<file path="config.mk">
export PLATFORM = ihp-sg13g2
export DESIGN_NAME = mem_arbiter
export DESIGN_NICKNAME = d
export VERILOG_FILES = /design/src/rtl/mem_arbiter.sv
export SDC_FILE = /design/constraint.sdc
export NUM_CORES = 1
export LEC_CHECK = 0
export BUFFER_PORTS_ARGS = -buffer_cell sg13g2_buf_1
export CAP_MARGIN = 10
export CORE_AREA = 24 24 288 291
export DETAILED_ROUTE_END_ITERATION = 6
export DIE_AREA = 0 0 312 315
export HOLD_SLACK_MARGIN = 0.15
export MAX_ROUTING_LAYER = Metal4
export PLACE_DENSITY_LB_ADDON = 0.15
export SLEW_MARGIN = 15
export SYNTH_ARGS = -nofsm -noshare
export SYNTH_HDL_FRONTEND = slang
export SYNTH_SLANG_ARGS = --single-unit
</file>
<file path="constraint.sdc">
create_clock -name clk -period 3.1 [get_ports clk]
set_input_delay 0.31 -clock clk [delete_from_list [all_inputs] [get_ports clk]]
set_output_delay 0.31 -clock clk [all_outputs]
set_load 0.05 [all_outputs]
</file>
<file path="src/rtl/mem_arbiter.sv">
// Two-way memory port arbiter between the I-cache and D-cache miss paths.
// Build option MEM_ARB_RR_EN selects round-robin tie-breaking instead of dc-first.
module mem_arbiter #(
    parameter int ADDR_BITS = 28,
    parameter int DATA_BITS = 128,
    parameter int BEATS     = 4
) (
    input  logic                   clk,
    input  logic                   reset,
    input  logic                   ic_req_valid,
    output logic                   ic_req_ready,
    input  logic [ADDR_BITS-1:0]   ic_req_addr,
    input  logic                   ic_req_rw,
    input  logic                   ic_req_data_valid,
    output logic                   ic_req_data_ready,
    input  logic [DATA_BITS-1:0]   ic_req_data_bits,
    input  logic [DATA_BITS/8-1:0] ic_req_data_mask,
    output logic                   ic_resp_valid,
    output logic [DATA_BITS-1:0]   ic_resp_data,
    input  logic                   dc_req_valid,
    output logic                   dc_req_ready,
    input  logic [ADDR_BITS-1:0]   dc_req_addr,
    input  logic                   dc_req_rw,
    input  logic                   dc_req_data_valid,
    output logic                   dc_req_data_ready,
    input  logic [DATA_BITS-1:0]   dc_req_data_bits,
    input  logic [DATA_BITS/8-1:0] dc_req_data_mask,
    output logic                   dc_resp_valid,
    output logic [DATA_BITS-1:0]   dc_resp_data,
    output logic                   mem_req_valid,
    input  logic                   mem_req_ready,
    output logic [ADDR_BITS-1:0]   mem_req_addr,
    output logic                   mem_req_rw,
    output logic                   mem_req_data_valid,
    input  logic                   mem_req_data_ready,
    output logic [DATA_BITS-1:0]   mem_req_data_bits,
    output logic [DATA_BITS/8-1:0] mem_req_data_mask,
    input  logic                   mem_resp_valid,
    input  logic [DATA_BITS-1:0]   mem_resp_data
);

    localparam int CNT_BITS = $clog2(BEATS + 1);
    localparam logic [CNT_BITS-1:0] CNT_MAX = CNT_BITS'(BEATS);
    localparam logic IC = 1'b0;
    localparam logic DC = 1'b1;

    typedef enum logic [1:0] {
        S_IDLE,
        S_WRITE,
        S_READ
    } state_e;

    state_e              state_q, state_d;
    logic                owner_q, owner_d;
    logic                pend_q, pend_d;
    logic                last_q, last_d;
    logic [CNT_BITS-1:0] cnt_q, cnt_d;

    logic                arb_sel;
    logic                sel;
    logic                sel_valid;
    logic                sel_rw;
    logic                sel_dvalid;
    logic                fwd_req;
    logic                fwd_data;
    logic                req_rdy;
    logic                data_rdy;
    logic                addr_hs;
    logic                data_hs;
    logic [CNT_BITS-1:0] cnt_inc;

    // Fresh arbitration choice; parks on the last grant when nobody asks.
    always_comb begin
        arb_sel = last_q;
`ifdef MEM_ARB_RR_EN
        if (ic_req_valid && dc_req_valid) begin
            arb_sel = ~last_q;
        end else if (dc_req_valid) begin
            arb_sel = DC;
        end else if (ic_req_valid) begin
            arb_sel = IC;
        end
`else
        if (dc_req_valid) begin
            arb_sel = DC;
        end else if (ic_req_valid) begin
            arb_sel = IC;
        end
`endif
    end

    // Selected requester: frozen while stalled, locked to owner otherwise.
    always_comb begin
        sel = owner_q;
        if (state_q == S_IDLE && !pend_q) begin
            sel = arb_sel;
        end
        sel_valid  = sel ? dc_req_valid : ic_req_valid;
        sel_rw     = sel ? dc_req_rw : ic_req_rw;
        sel_dvalid = sel ? dc_req_data_valid : ic_req_data_valid;
    end

    // Channel gating per state; data in IDLE only rides the address beat.
    always_comb begin
        fwd_req  = 1'b0;
        fwd_data = 1'b0;
        unique case (state_q)
            S_IDLE: begin
                fwd_req  = 1'b1;
                fwd_data = sel_valid & sel_rw & mem_req_ready;
            end
            S_WRITE: begin
                fwd_req  = 1'b1;
                fwd_data = 1'b1;
            end
            default: begin
                fwd_req  = 1'b0;
                fwd_data = 1'b0;
            end
        endcase
    end

    assign mem_req_valid      = fwd_req & sel_valid;
    assign mem_req_data_valid = fwd_data & sel_dvalid;
    assign mem_req_addr       = sel ? dc_req_addr : ic_req_addr;
    assign mem_req_rw         = sel_rw;
    assign mem_req_data_bits  = sel ? dc_req_data_bits : ic_req_data_bits;
    assign mem_req_data_mask  = !mem_req_data_valid ? '0 :
                                (sel ? dc_req_data_mask : ic_req_data_mask);

    assign req_rdy           = mem_req_valid & mem_req_ready;
    assign data_rdy          = fwd_data & mem_req_data_ready;
    assign ic_req_ready      = (sel == IC) & req_rdy;
    assign dc_req_ready      = (sel == DC) & req_rdy;
    assign ic_req_data_ready = (sel == IC) & data_rdy;
    assign dc_req_data_ready = (sel == DC) & data_rdy;

    assign ic_resp_valid = (state_q == S_READ) & (owner_q == IC) & mem_resp_valid;
    assign dc_resp_valid = (state_q == S_READ) & (owner_q == DC) & mem_resp_valid;
    assign ic_resp_data  = mem_resp_data;
    assign dc_resp_data  = mem_resp_data;

    assign addr_hs = mem_req_valid & mem_req_ready;
    assign data_hs = mem_req_data_valid & mem_req_data_ready;
    assign cnt_inc = (cnt_q == CNT_MAX) ? cnt_q : cnt_q + CNT_BITS'(1);

    // Next-state: grant, beat counting and completion.
    always_comb begin
        state_d = state_q;
        owner_d = owner_q;
        pend_d  = pend_q;
        last_d  = last_q;
        cnt_d   = cnt_q;
        unique case (state_q)
            S_IDLE: begin
                if (addr_hs) begin
                    owner_d = sel;
                    pend_d  = 1'b0;
                    if (!sel_rw) begin
                        state_d = S_READ;
                        cnt_d   = '0;
                    end else if (data_hs && cnt_inc == CNT_MAX) begin
                        cnt_d  = '0;
                        last_d = sel;
                    end else begin
                        state_d = S_WRITE;
                        cnt_d   = data_hs ? cnt_inc : '0;
                    end
                end else if (mem_req_valid) begin
                    pend_d  = 1'b1;
                    owner_d = sel;
                end else begin
                    pend_d = 1'b0;
                end
            end
            S_WRITE: begin
                if (data_hs) begin
                    if (cnt_inc == CNT_MAX) begin
                        state_d = S_IDLE;
                        cnt_d   = '0;
                        last_d  = owner_q;
                    end else begin
                        cnt_d = cnt_inc;
                    end
                end
            end
            S_READ: begin
                if (mem_resp_valid) begin
                    if (cnt_inc == CNT_MAX) begin
                        state_d = S_IDLE;
                        cnt_d   = '0;
                        last_d  = owner_q;
                    end else begin
                        cnt_d = cnt_inc;
                    end
                end
            end
            default: begin
                state_d = S_IDLE;
                cnt_d   = '0;
            end
        endcase
    end

    // State registers with synchronous reset.
    always_ff @(posedge clk) begin
        if (reset) begin
            state_q <= S_IDLE;
            owner_q <= DC;
            pend_q  <= 1'b0;
            last_q  <= IC;
            cnt_q   <= '0;
        end else begin
            state_q <= state_d;
            owner_q <= owner_d;
            pend_q  <= pend_d;
            last_q  <= last_d;
            cnt_q   <= cnt_d;
        end
    end

endmodule

</file>
---- Word level (Yosys, flattened, before mapping) ----
Index checks and enable logic that the tools add are counted.
cells by class
  $add $sub $neg .......................... 1
  equality and inequality tests ........... 10
  multiplexer cells ....................... 39
  bitwise operators ....................... 17
  reductions and logical operators ........ 11
operators with widths
  kind                                                                   number
  128-bit two-way mux                                                    1
  16-bit two-way mux                                                     2
  28-bit two-way mux                                                     1
  3-bit two-way mux                                                      8
  1-bit two-way mux                                                      17
  1-bit bitwise AND                                                      15
  2-bit two-way mux                                                      6
  3-bit case mux with 3 select lines                                     1
  2-bit != test, second input constant                                   4
  3-bit equality test, second input constant                             2
  2-bit case mux with 3 select lines                                     1
  6-bit AND reduction                                                    1
  4-bit AND reduction                                                    1
  3-bit by 1-bit adder with 3-bit output, second input constant          1
  3-bit != test, second input constant                                   1
  1-bit case mux with 3 select lines                                     1
  3-bit AND reduction                                                    1
  3-bit nonzero test                                                     1
  2-bit by 1-bit equality test with 1-bit output, second input constant  1
  2-bit equality test, second input constant                             1
  1-bit logical AND                                                      2
  2-bit logical NOT                                                      1
  2-bit by 1-bit != test with 1-bit output, second input constant        1
  1-bit inverter                                                         2
  other kinds (5)                                                        5
word-level totals
  bits in registers ....................... 8
  input bits .............................. 483
  output and inout port bits .............. 437
  word-level logic and storage cells ...... 83

---- Depth between registers and ports, before layout ----
Gate-level depths: netlist of the first run.
  depth in word-level cells ............... 14
  depth in mapped cells ................... 10
  depth with buffers taken out ............ 7

---- Least setup slack after synthesis of the first run ----
Ideal clock, no wire load.
  kind .................................... input-to-output
  start point ............................. in ic_req_valid
  end point ............................... out mem_req_data_mask[10]
  data arrival time ....................... 1402 ps
  path slack .............................. 1388 ps
  stages .................................. 9
  buffers on the path ..................... 2
  cell sequence ........................... mux2_1 > nor2_1 > or3_1 > a21oi_1 > a21oi_1 > a21o_1 > buf_4 > buf_8 > a21oi_1
between the ends
  cells in the longest elaborated chain, start to end .. 9
  elaborated cells between the ends (all ways) .. 12
  those cells by class .................... mux (9); bitwise (3)
ends and longest elaborated chain
  what                                  RTL line  text
  start, declared                       10        input logic ic_req_valid,
  1-bit two-way mux                     86        end else if (ic_req_valid) begin
  1-bit two-way mux                     84        if (dc_req_valid) begin
  1-bit two-way mux                     95        if (state_q == S_IDLE && !pend_q) begin
  1-bit two-way mux (on tied branches)  98, 99
  1-bit bitwise AND (2 in a row)        110       fwd_data = sel_valid & sel_rw & mem_req_ready;
  1-bit case mux with 2 select lines    107       unique case (state_q)
  1-bit bitwise AND                     124       assign mem_req_data_valid = fwd_data & sel_dvalid;
  16-bit two-way mux (*)                128       assign mem_req_data_mask = !mem_req_data_valid ? '0 :
  end, declared                         37        output logic [DATA_BITS/8-1:0] mem_req_data_mask,
Every way passes the cells marked *; elsewhere a longest branch is shown, timed or not.

---- Worst setup path in the final report of the first run ----
  start point ............................. reg state_q[1]
  end point ............................... out mem_req_data_bits[30]
between the ends
  cells in the longest elaborated chain, start to end .. 4
ends and longest elaborated chain
  what                    RTL line  text
  start, declared         53        state_e state_q, state_d;
  start signal, assigned  214       state_q <= state_d;
  2-bit logical NOT       95
  1-bit logical AND       95
  1-bit two-way mux       95
  128-bit two-way mux     127       assign mem_req_data_bits = sel ? dc_req_data_bits : ic_req_data_bits;
  end, declared           36        output logic [DATA_BITS-1:0] mem_req_data_bits,
Every way passes these cells.

==> results of run 1 <==
registers in the layout, indices dropped and copies added, names as in the netlist:
| name | count |
|---|---|
| last_q | 1 |
| owner_q | 1 |
| state_q | 2 |
| cnt_q | 3 |
| pend_q | 1 |
area by class of cell:
type | instances | area [sq um]
Multi-Input combinational cell | 278 | 3950
Sequential cell | 8 | 392
Inverter | 7 | 38.1
Timing Repair Buffer | 578 | 4230
Clock buffer | 3 | 70.8
Fill cell | 5280 | 60100
Tie cell | 8 | 58.1
power breakdown:
group,internal [W],switching (W)
registers,0.000170,0.0000197
logic,0.00106,0.00207
clock network,0.0000711,0.0000320
metal layers:
layer | wire, microns | vias up
Metal3 | 25400 | 45
Metal5 | 0 | -
Metal1 | - | 2270
Metal2 | 21700 | 2318
Metal4 | 157 | 0
through the flow:
step / setup WS, ns / power [W] / hold slack [ns] / utilization [%]
floorplan: 1.39 / 0.00289 / 0.274 / -
global placement: 0.779 / 0.00341 / 0.306 / 12.6
detailed placement: 0.777 / 0.00337 / 0.296 / 12.6
CTS: 0.763 / 0.00349 / 0.305 / 12.7
global route: 0.656 / 0.00365 / 0.326 / 12.7
finish: 0.869 / 0.00343 / 0.302 / 12.7
worst max-delay path, stage by stage (launching register included):
cell and delay, ns:
sg13g2_dfrbpq_1 0.21, sg13g2_nor3_2 0.16, sg13g2_nor2_1 0.09, sg13g2_nor2_1 0.16, sg13g2_buf_8 0.13, sg13g2_buf_1 0.15, sg13g2_buf_1 0.21, sg13g2_buf_1 0.27
sg13g2_mux2_1 0.21, sg13g2_buf_1 0.20
synthesized netlist by cell type, drive strengths merged (3+ instances only):
cell | n | area, sq um
nor2 | 18 | 131
nand2 | 37 | 269
nor3 | 4 | 43.5
buf | 282 | 2100
or2 | 3 | 27.2
inv | 7 | 38.1
mux2 | 160 | 2900
nand3 | 4 | 36.3
nor2b | 4 | 36.3
o21ai | 5 | 45.4
dfrbpq | 8 | 392
a21oi | 25 | 238
path summary, 6_finish.rpt:
check | from | endpoint | depth (start not counted) | slack, ns
worst max-delay path | state_q[1] | mem_req_data_bits[30] | 9 | 0.87
worst min-delay path | cnt_q[2] | cnt_q[2] | 2 | 0.30
worst max register to register | state_q[1] | last_q | 7 | 1.63
worst min register to register | cnt_q[2] | cnt_q[2] | 2 | 0.30
cell families after synthesis:
| logic type | after synthesis | synth area share, % |
|---|---|---|
| AOI/OAI and AO/OA | 35 | 5.31 |
| xor gates and xnor gates | 2 | 0.447 |
| buffers and inverters | 289 | 33.0 |
| DFF | 8 | 6.04 |
| muxes | 160 | 44.7 |
| other | 1 | 0.112 |
| and+or+nand+nor | 81 | 10.3 |
==> results.py, run 1 <==
metrics = {
    "run_status": {
        "status": "finished, final reports clean",
    },
    "pwr": {
        "static-leakage-power_nw": 3760,
        "ir_worst_vdd_mv": 3.29,
        "power_density_mw_per_mm2": 392,
    },
    "worst_setup_path": {
        "worst_ep_arrival_time_ns": 1.92,
        "crit_path_start_kind": "flop",
        "timing.setup.critical_path_class": "flop to output pin",
        "required_time_at_the_endpoint_of_the_critical_path_ns": 2.79,
        "end_kind": "output pin",
        "critical_path_peak_fanout": 8,
    },
    "cells_and_area": {
        "insertedDiodeCount": 0,
        "final_cells": 882,
        "nets": 1367,
        "post_route_design_area_sq_mm": 0.00874,
        "area_growth_syn_to_layout_pct": 34.7,
        "drive_above_1_share_pct": 1.36,
        "layout_common_cells": "sg13g2_buf_1, sg13g2_mux2_1, sg13g2_nand2_1",
        "most_common_cell_after_layout_fill_and_taps_aside": "sg13g2_buf_1",
    },
    "global_route": {
        "groute.usage.overall_pct": 8.11,
        "gr-max-usage-layer": "Metal2",
        "grt-ovfl-total": 0,
        "grt_pass1_vias": 5089,
        "globalRoutemetal3Util_pct": 11.4,
        "grt_start_max_net_pins": 9,
        "gr-usage-metal4_pct": 0.0740,
        "use_metal2_pct": 11.9,
        "grt_pass1_wl_mm": 58.9,
        "antenna_found_initial": 0,
    },
    "clock_network": {
        "clkLatencyLatePin_ns": 0.12,
        "cts.path.max_buffers": 2,
        "inserted_clock_buffers": 3,
        "tritoncts": "done",
        "clk_transition_reported_paths_ns": 0.02,
        "postCtsResizedCells": 0,
        "cts_setup_buffers": 0,
        "total_number_of_h_tree_levels": 1,
        "tritoncts_num_sinks": 8,
        "clock_tree.root_cell": "sg13g2_buf_8",
        "postCtsHoldBufs": 0,
    },
    "synthesis": {
        "post_synth_num_cell_types": 29,
        "syn-instance-count": 576,
        "avgSynthCellArea_sq_um": 11.3,
        "summed_instance_area_of_the_synthesized_netlist_sq_mm": 0.00649,
        "synth_seq_area_share_pct": 6.04,
        "synth_ff_type": "sg13g2_dfrbpq_1",
        "ys.warnings.count": 1,
        "synth.ff_latch_count": 8,
    },
    "route": {
        "vias_per_cell": 5.25,
        "drtPass1Iterations": 4,
        "initialDrtViolationCount": 153,
        "route.detailed.drc": 0,
        "route.vias.total": 4633,
        "drt-total-wl_mm": 47.3,
        "antenna_left": 0,
        "routedWlPerCell_microns": 53.6,
    },
    "timing": {
        "setup-violations-final": 0,
        "maxSlewHeadroom_pct": 88.3,
        "setup_tns_ns": 0,
        "drv_slew": 0,
        "final.period_utilization_pct": 72.0,
        "tightestPinTransition_ns": 0.293,
        "finClkSkew_ns": 0.000215,
        "fmax_ghz": 0.448,
        "max_fanout_violation_count": 0,
        "rsz0062_at_grt": "no",
        "count_of_endpoints_failing_hold_in_the_final_timing_report": 0,
        "clock_period_minus_worst_slack_ns": 2.23,
    },
    "floorplan": {
        "num_tap_cells": 0,
        "die_area_sq_mm": 0.0983,
        "die-height_microns": 315,
        "num_io_pins": 920,
        "placementRows": 69,
        "initial_utilization_pct": 9.43,
        "die_w_microns": 312,
        "core_area_sq_mm": 0.0689,
    },
    "placement": {
        "place_inst": 879,
        "hpwl_mm": 45.0,
        "place_area_sq_mm": 0.00867,
        "place.gp.congestion": 0.857,
        "io_buffer_count": 535,
    },
    "job": {
        "cap_viol_max_count": 0,
    },
    "hold_path": {
        "worst_min_delay_path_category": "flop to flop",
    },
}
Power figures use the tool's default switching activity.
==> run 2: changes to the inputs <==
--- a/config.mk
+++ b/config.mk
@@ -7,9 +7,9 @@
 export LEC_CHECK = 0
 export BUFFER_PORTS_ARGS = -buffer_cell sg13g2_buf_1
 export CAP_MARGIN = 10
-export CORE_AREA = 24 24 288 291
+export CORE_AREA = 24 24 289 292
 export DETAILED_ROUTE_END_ITERATION = 6
-export DIE_AREA = 0 0 312 315
+export DIE_AREA = 0 0 313 316
 export HOLD_SLACK_MARGIN = 0.15
 export MAX_ROUTING_LAYER = Metal4
 export PLACE_DENSITY_LB_ADDON = 0.15
==> constraint.sdc (replaced) <==
create_clock -name clk -period 2 [get_ports clk]
set_input_delay 0.2 -clock clk [delete_from_list [all_inputs] [get_ports clk]]
set_output_delay 0.2 -clock clk [all_outputs]
set_load 0.05 [all_outputs]
==> run 2 against run 1 <==
  * Flip-flop and latch count unchanged
  * Clock-buffer cell count did not move
  * Via count decreased by 2.8%
  * Critical path type unchanged
  * Critical endpoint is now mem_req_data_bits[114]
==> results.py, run 2 (same netlist as run 1, synthesis figures left out) <==
metrics = {
    "run_status": {
        "status": "finished, final reports clean",
    },
    "floorplan": {
        "num_io_pins": 920,
        "die-height_microns": 316,
        "core_area_sq_mm": 0.0701,
        "die_w_microns": 313,
        "placementRows": 70,
        "die_area_sq_mm": 0.0989,
        "num_tap_cells": 0,
        "initial_utilization_pct": 9.26,
    },
    "worst_setup_path": {
        "worst_ep_arrival_time_ns": 1.57,
        "end_kind": "output pin",
        "worst_setup_path_endpoint": "mem_req_data_bits[114]",
        "required_time_at_the_endpoint_of_the_critical_path_ns": 1.80,
        "reg2reg_from": "state_q[0]",
        "crit_path_start_kind": "flop",
        "critical_path_peak_fanout": 8,
        "worstReg2RegEnd": "state_q[1]",
        "crit_start": "state_q[0]",
        "timing.setup.critical_path_class": "flop to output pin",
        "worst_r2r_path_depth": 7,
        "r2r_setup_slack_ns": 0.55,
    },
    "cells_and_area": {
        "area_growth_syn_to_layout_pct": 79.7,
        "drive_above_1_share_pct": 22.8,
        "layout_common_cells": "sg13g2_buf_1, sg13g2_buf_8, sg13g2_mux2_1",
        "largest_register_ff_count": 3,
        "layout_top_registers": "cnt_q: 3 flops, state_q: 2 flops",
        "nets": 1365,
        "largest-register": "cnt_q",
        "most_common_cell_after_layout_fill_and_taps_aside": "sg13g2_buf_1",
    },
    "pwr": {
        "power_density_mw_per_mm2": 627,
        "static-leakage-power_nw": 3750,
        "ir_worst_vdd_mv": 4.88,
    },
    "clock_network": {
        "cts.path.max_buffers": 2,
        "cts_setup_buffers": 0,
        "inserted_clock_buffers": 3,
        "total_number_of_h_tree_levels": 1,
        "clock_tree.root_cell": "sg13g2_buf_8",
        "clk_transition_reported_paths_ns": 0.02,
        "tritoncts_num_sinks": 8,
        "clkLatencyLatePin_ns": 0.12,
        "tritoncts": "done",
    },
    "route": {
        "antenna_left": 0,
        "routedWlPerCell_microns": 55.5,
        "wl_metal2_mm": 22.8,
        "drt-total-wl_mm": 48.9,
        "vias_per_cell": 5.11,
        "initialDrtViolationCount": 140,
        "route.detailed.drc": 0,
        "metal3RoutedLength_mm": 25.8,
        "route.vias.total": 4503,
        "metal4RoutedLength_microns": 283,
        "drtPass1Iterations": 4,
    },
    "timing": {
        "maxSlewHeadroom_pct": 86.1,
        "final.period_utilization_pct": 88.4,
        "rsz0062_at_grt": "yes",
        "fmax_ghz": 0.566,
        "count_of_endpoints_failing_hold_in_the_final_timing_report": 0,
        "drv_slew": 0,
        "clock_period_minus_worst_slack_ns": 1.77,
        "setup-violations-final": 0,
        "fin_worst_setup_slack_ns": 0.232,
        "finClkSkew_ns": 0.00113,
        "tightestPinTransition_ns": 0.350,
        "max_fanout_violation_count": 0,
        "finalHoldWorstSlack_ns": 0.298,
    },
    "job": {
        "cap_viol_max_count": 0,
    },
    "hold_path": {
        "worst_min_delay_path_category": "flop to flop",
    },
    "placement": {
        "hpwl_mm": 46.5,
        "worst_slack_after_detailed_placement_ns": 0.203,
        "io_buffer_count": 535,
        "place.gp.congestion": 0.837,
    },
    "global_route": {
        "grt_pass1_wl_mm": 60.5,
        "antenna_found_initial": 1,
        "grt_pass1_vias": 5073,
        "groute.usage.overall_pct": 8.39,
        "grt-ovfl-total": 0,
        "grt_start_max_net_pins": 9,
    },
}
==> run 2: cell types whose count changed in the layout (fill, tap and decap cells not counted), moves of 3 or more <==
cell          delta
sg13g2_buf_8   +177
sg13g2_buf_4     +3
sg13g2_buf_1   -189
sg13g2_buf_2     +7
==> run 2: worst max-delay path, stage by stage, from the launching register on <==
cell             delay [ns]
sg13g2_dfrbpq_1        0.23
sg13g2_nor3_2          0.14
sg13g2_nor2_1          0.09
sg13g2_nor2_1          0.16
sg13g2_buf_4           0.19
sg13g2_buf_2           0.15
sg13g2_buf_2           0.17
sg13g2_mux2_1          0.21
sg13g2_buf_8           0.10
==> run 2: layout make-up <==
cell class              count  area (sq um)
diodes                      1          5.44
inverters                   7          38.1
fillers                  5189         58400
flip-flops and latches      8           392
repair buffers            576          7140
multi-input cells         278          3960
clock buffers               3          70.8
tie cells                   8          58.1
==> run 2: report_power, final <==
part	internal, W	total [W]	switching [W]
sequential	0.000264	0.000299	0.0000343
clock	0.000110	0.000157	0.0000438
combinational	0.00335	0.00685	0.00350
==> run 2: metrics by stage <==
step / util (%) / instances / power (W) / cell area, sq um / setup TNS [ns]
2_1_floorplan: - / 583 / 0.00448 / 6540 / 0
3_3_place_gp: 16.5 / 877 / 0.00733 / 11600 / 0
3_5_place_dp: 16.5 / 877 / 0.00727 / 11600 / 0
4_1_cts: 16.6 / 880 / 0.00744 / 11700 / 0
5_1_grt: 16.6 / 881 / 0.00769 / 11700 / -0.00781
6_report: 16.6 / 881 / 0.00731 / 11700 / 0
==> run 2: worst min-delay path by stage <==
stage          slack (ns)  endpoint      from  depth (start not counted)
6_report             0.30  cnt_q[2]  cnt_q[2]                          2
5_1_grt              0.31  cnt_q[2]  cnt_q[2]                          2
4_1_cts              0.30  cnt_q[2]  cnt_q[2]                          2
3_5_place_dp         0.30  cnt_q[2]  cnt_q[2]                          2
3_3_place_gp         0.30  cnt_q[2]  cnt_q[2]                          2
2_1_floorplan        0.27  cnt_q[2]  cnt_q[2]                          2
==> run 2: timing repair <==
item / 4_1_cts / 5_1_grt
hold buffers: 0 / 0
endpoints found under the setup margin: 0 / 15
gates resized for setup: 0 / 2
==> run 2: metal layers <==
metal,vias up,GRT usage (%),share of wire [%]
Metal1,2267,-,-
Metal2,2197,12.6,47
Metal3,39,11.7,53
Metal4,0,0.0435,0.58
Metal5,-,-,0
==> run 3: changes to the inputs <==
--- a/config.mk
+++ b/config.mk
@@ -7,9 +7,9 @@
 export LEC_CHECK = 0
 export BUFFER_PORTS_ARGS = -buffer_cell sg13g2_buf_1
 export CAP_MARGIN = 10
-export CORE_AREA = 24 24 289 292
+export CORE_AREA = 22 22 295 298
 export DETAILED_ROUTE_END_ITERATION = 6
-export DIE_AREA = 0 0 313 316
+export DIE_AREA = 0 0 317 320
 export HOLD_SLACK_MARGIN = 0.15
 export MAX_ROUTING_LAYER = Metal4
 export PLACE_DENSITY_LB_ADDON = 0.15
==> run 3 against run 2 <==
  * Die area rose by 2.6%
  * Global-route usage rose by 0.18 points
  * Wire length rose by 3.5%
  * Clock power barely moved
  * Flip-flop and latch count did not move
  * First-iteration DRC count rose by 60%
  * Cell count rose by 0.91%
  * Sequential share of layout area rose by 0.11 points
  * Fmax fell by 1.4%
  * Highest routed layer unchanged
==> results.py, run 3 (same netlist as run 1, synthesis figures left out) <==
metrics = {
    "floorplan": {
        "die_w_microns": 317,
        "die_area_sq_mm": 0.101,
        "num_io_pins": 920,
        "num_tap_cells": 0,
        "core_area_sq_mm": 0.0742,
        "die-height_microns": 320,
        "initial_utilization_pct": 8.75,
        "placementRows": 72,
    },
    "cells_and_area": {
        "filler_cell_count_in_the_final_layout": 5539,
        "largest_register_ff_count": 3,
        "largest-register": "cnt_q",
        "area_growth_syn_to_layout_pct": 74.0,
        "nets": 1372,
        "layout_common_cells": "sg13g2_buf_1, sg13g2_mux2_1, sg13g2_buf_8",
        "most_common_cell_after_layout_fill_and_taps_aside": "sg13g2_buf_1",
        "layout_top_registers": "cnt_q: 3 flops, state_q: 2 flops",
        "sequential_cell_area_sq_um": 392,
        "post_route_design_area_sq_mm": 0.0113,
        "multiInputGateArea_sq_mm": 0.00395,
        "final_cells": 889,
        "drive_above_1_share_pct": 19.6,
    },
    "pwr": {
        "static-leakage-power_nw": 4020,
        "power.net_switching_w": 0.00358,
        "ir_worst_vdd_mv": 6.98,
        "pwr-share-seq_pct": 4.1,
        "power.total_w": 0.00707,
        "power.clock.fraction_pct": 2.2,
        "switching_share_pct": 50.5,
        "cell_internal_pwr_w": 0.00349,
        "power_density_mw_per_mm2": 626,
        "comb_power_share_pct": 93.6,
    },
    "global_route": {
        "grt_start_max_net_pins": 9,
        "grt-ovfl-total": 0,
        "grt_pass1_wl_mm": 63.6,
        "groute.usage.overall_pct": 8.57,
        "grt_pass1_vias": 5091,
        "antenna_found_initial": 2,
    },
    "worst_setup_path": {
        "crit_start": "state_q[1]",
        "required_time_at_the_endpoint_of_the_critical_path_ns": 1.80,
        "worst_ep_arrival_time_ns": 1.59,
        "timing.critical_path.slowest_stage_cell": "sg13g2_dfrbpq_1",
        "timing.setup.critical_path_class": "flop to output pin",
        "end_kind": "output pin",
        "cp_cell_sequence": "nor3_2, nor2_1, nor2_1, buf_4, buf_4, buf_1, mux2_1, buf_1",
        "timing.critical_path.slowest_cell_delay_ns": 0.22,
        "sum_of_buffers_and_inverters_on_the_critical_path": 4,
        "cp_top_family": "buffers and inverters",
        "crit_path_start_kind": "flop",
        "critical_path_peak_fanout": 8,
        "reg2reg_from": "owner_q",
    },
    "route": {
        "wl_metal2_mm": 24.0,
        "route.detailed.drc": 0,
        "metal4RoutedLength_microns": 176,
        "vias_per_cell": 5.17,
        "initialDrtViolationCount": 224,
        "drt-total-wl_mm": 50.6,
        "metal3RoutedLength_mm": 26.4,
        "antenna_left": 0,
        "routedWlPerCell_microns": 56.9,
        "drtPass1Iterations": 4,
        "route.vias.total": 4599,
    },
    "clock_network": {
        "cts.path.max_buffers": 2,
        "tritoncts": "done",
        "clk_transition_reported_paths_ns": 0.02,
        "postCtsResizedCells": 0,
        "clkLatencyLatePin_ns": 0.12,
        "postCtsHoldBufs": 0,
        "total_number_of_h_tree_levels": 1,
        "inserted_clock_buffers": 3,
        "cts_setup_buffers": 0,
        "clock_tree.root_cell": "sg13g2_buf_8",
        "tritoncts_num_sinks": 8,
    },
    "hold_path": {
        "min_from": "cnt_q[2]",
        "worst_min_delay_path_category": "flop to flop",
    },
    "timing": {
        "count_of_endpoints_failing_hold_in_the_final_timing_report": 0,
        "maxSlewHeadroom_pct": 89.9,
        "rsz0062_at_grt": "yes",
        "finClkSkew_ns": 0.00107,
        "final.period_utilization_pct": 89.6,
        "fmax_ghz": 0.558,
        "setup-violations-final": 0,
        "clock_period_minus_worst_slack_ns": 1.79,
        "max_fanout_violation_count": 0,
        "tightestPinTransition_ns": 0.254,
        "drv_slew": 0,
    },
    "placement": {
        "hpwl_mm": 48.2,
        "place.gp.congestion": 0.869,
        "place_area_sq_mm": 0.0112,
        "io_buffer_count": 535,
        "place_inst": 884,
    },
    "run_status": {
        "status": "finished, final reports clean",
    },
    "job": {
        "cap_viol_max_count": 0,
    },
}
-- run 3: power groups by stage --
stage               sequential, W  clock (W)  combinational, W
global route             0.000296   0.000168           0.00697
CTS                      0.000293   0.000162           0.00674
global placement         0.000296          0           0.00679
floorplan                0.000281          0           0.00420
detailed placement       0.000295          0           0.00672
finish                   0.000293   0.000159           0.00662
-- run 3: final cells by class --
class | count | share of cell area [%]
tie cells | 8 | 0.514
multi-input cells | 278 | 35.0
repair buffers | 583 | 60.0
flip-flops and latches | 8 | 3.47
clock buffers | 3 | 0.627
inverters | 7 | 0.337
diodes | 2 | 0.0964
-- run 3: metrics by stage --
stage / util, % / TNS [ns] / hold WS (ns) / setup WS (ns)
after detailed placement: 15.1 / 0 / 0.295 / 0.193
after global routing: 15.2 / -0.0110 / 0.329 / -0.0110
after floorplan: - / 0 / 0.274 / 0.428
after CTS: 15.2 / 0 / 0.302 / 0.101
final: 15.2 / 0 / 0.298 / 0.208
after global placement: 15.1 / 0 / 0.300 / 0.227
-- run 3: path summary, 6_finish.rpt --
| check | slack, ns | cells past startpoint | end |
|---|---|---|---|
| worst min-delay path | 0.30 | 2 | cnt_q[2] |
| worst min register to register | 0.30 | 2 | cnt_q[2] |
| worst max-delay path | 0.21 | 8 | mem_req_data_bits[105] |
| worst max register to register | 0.52 | 8 | state_q[1] |
-- run 3: routing by layer --
| layer | up-vias | global-route usage [%] | share of wire, % |
|---|---|---|---|
| Metal4 | 0 | 0.0420 | 0.35 |
| Metal1 | 2282 | - | - |
| Metal5 | - | - | 0 |
| Metal2 | 2290 | 13.0 | 48 |
| Metal3 | 27 | 11.8 | 52 |
-- run 3: tightest hold or removal path: stages (launching register included) --
cell and delay (ns):
sg13g2_dfrbpq_1 0.19, sg13g2_inv_1 0.04, sg13g2_nor3_1 0.04
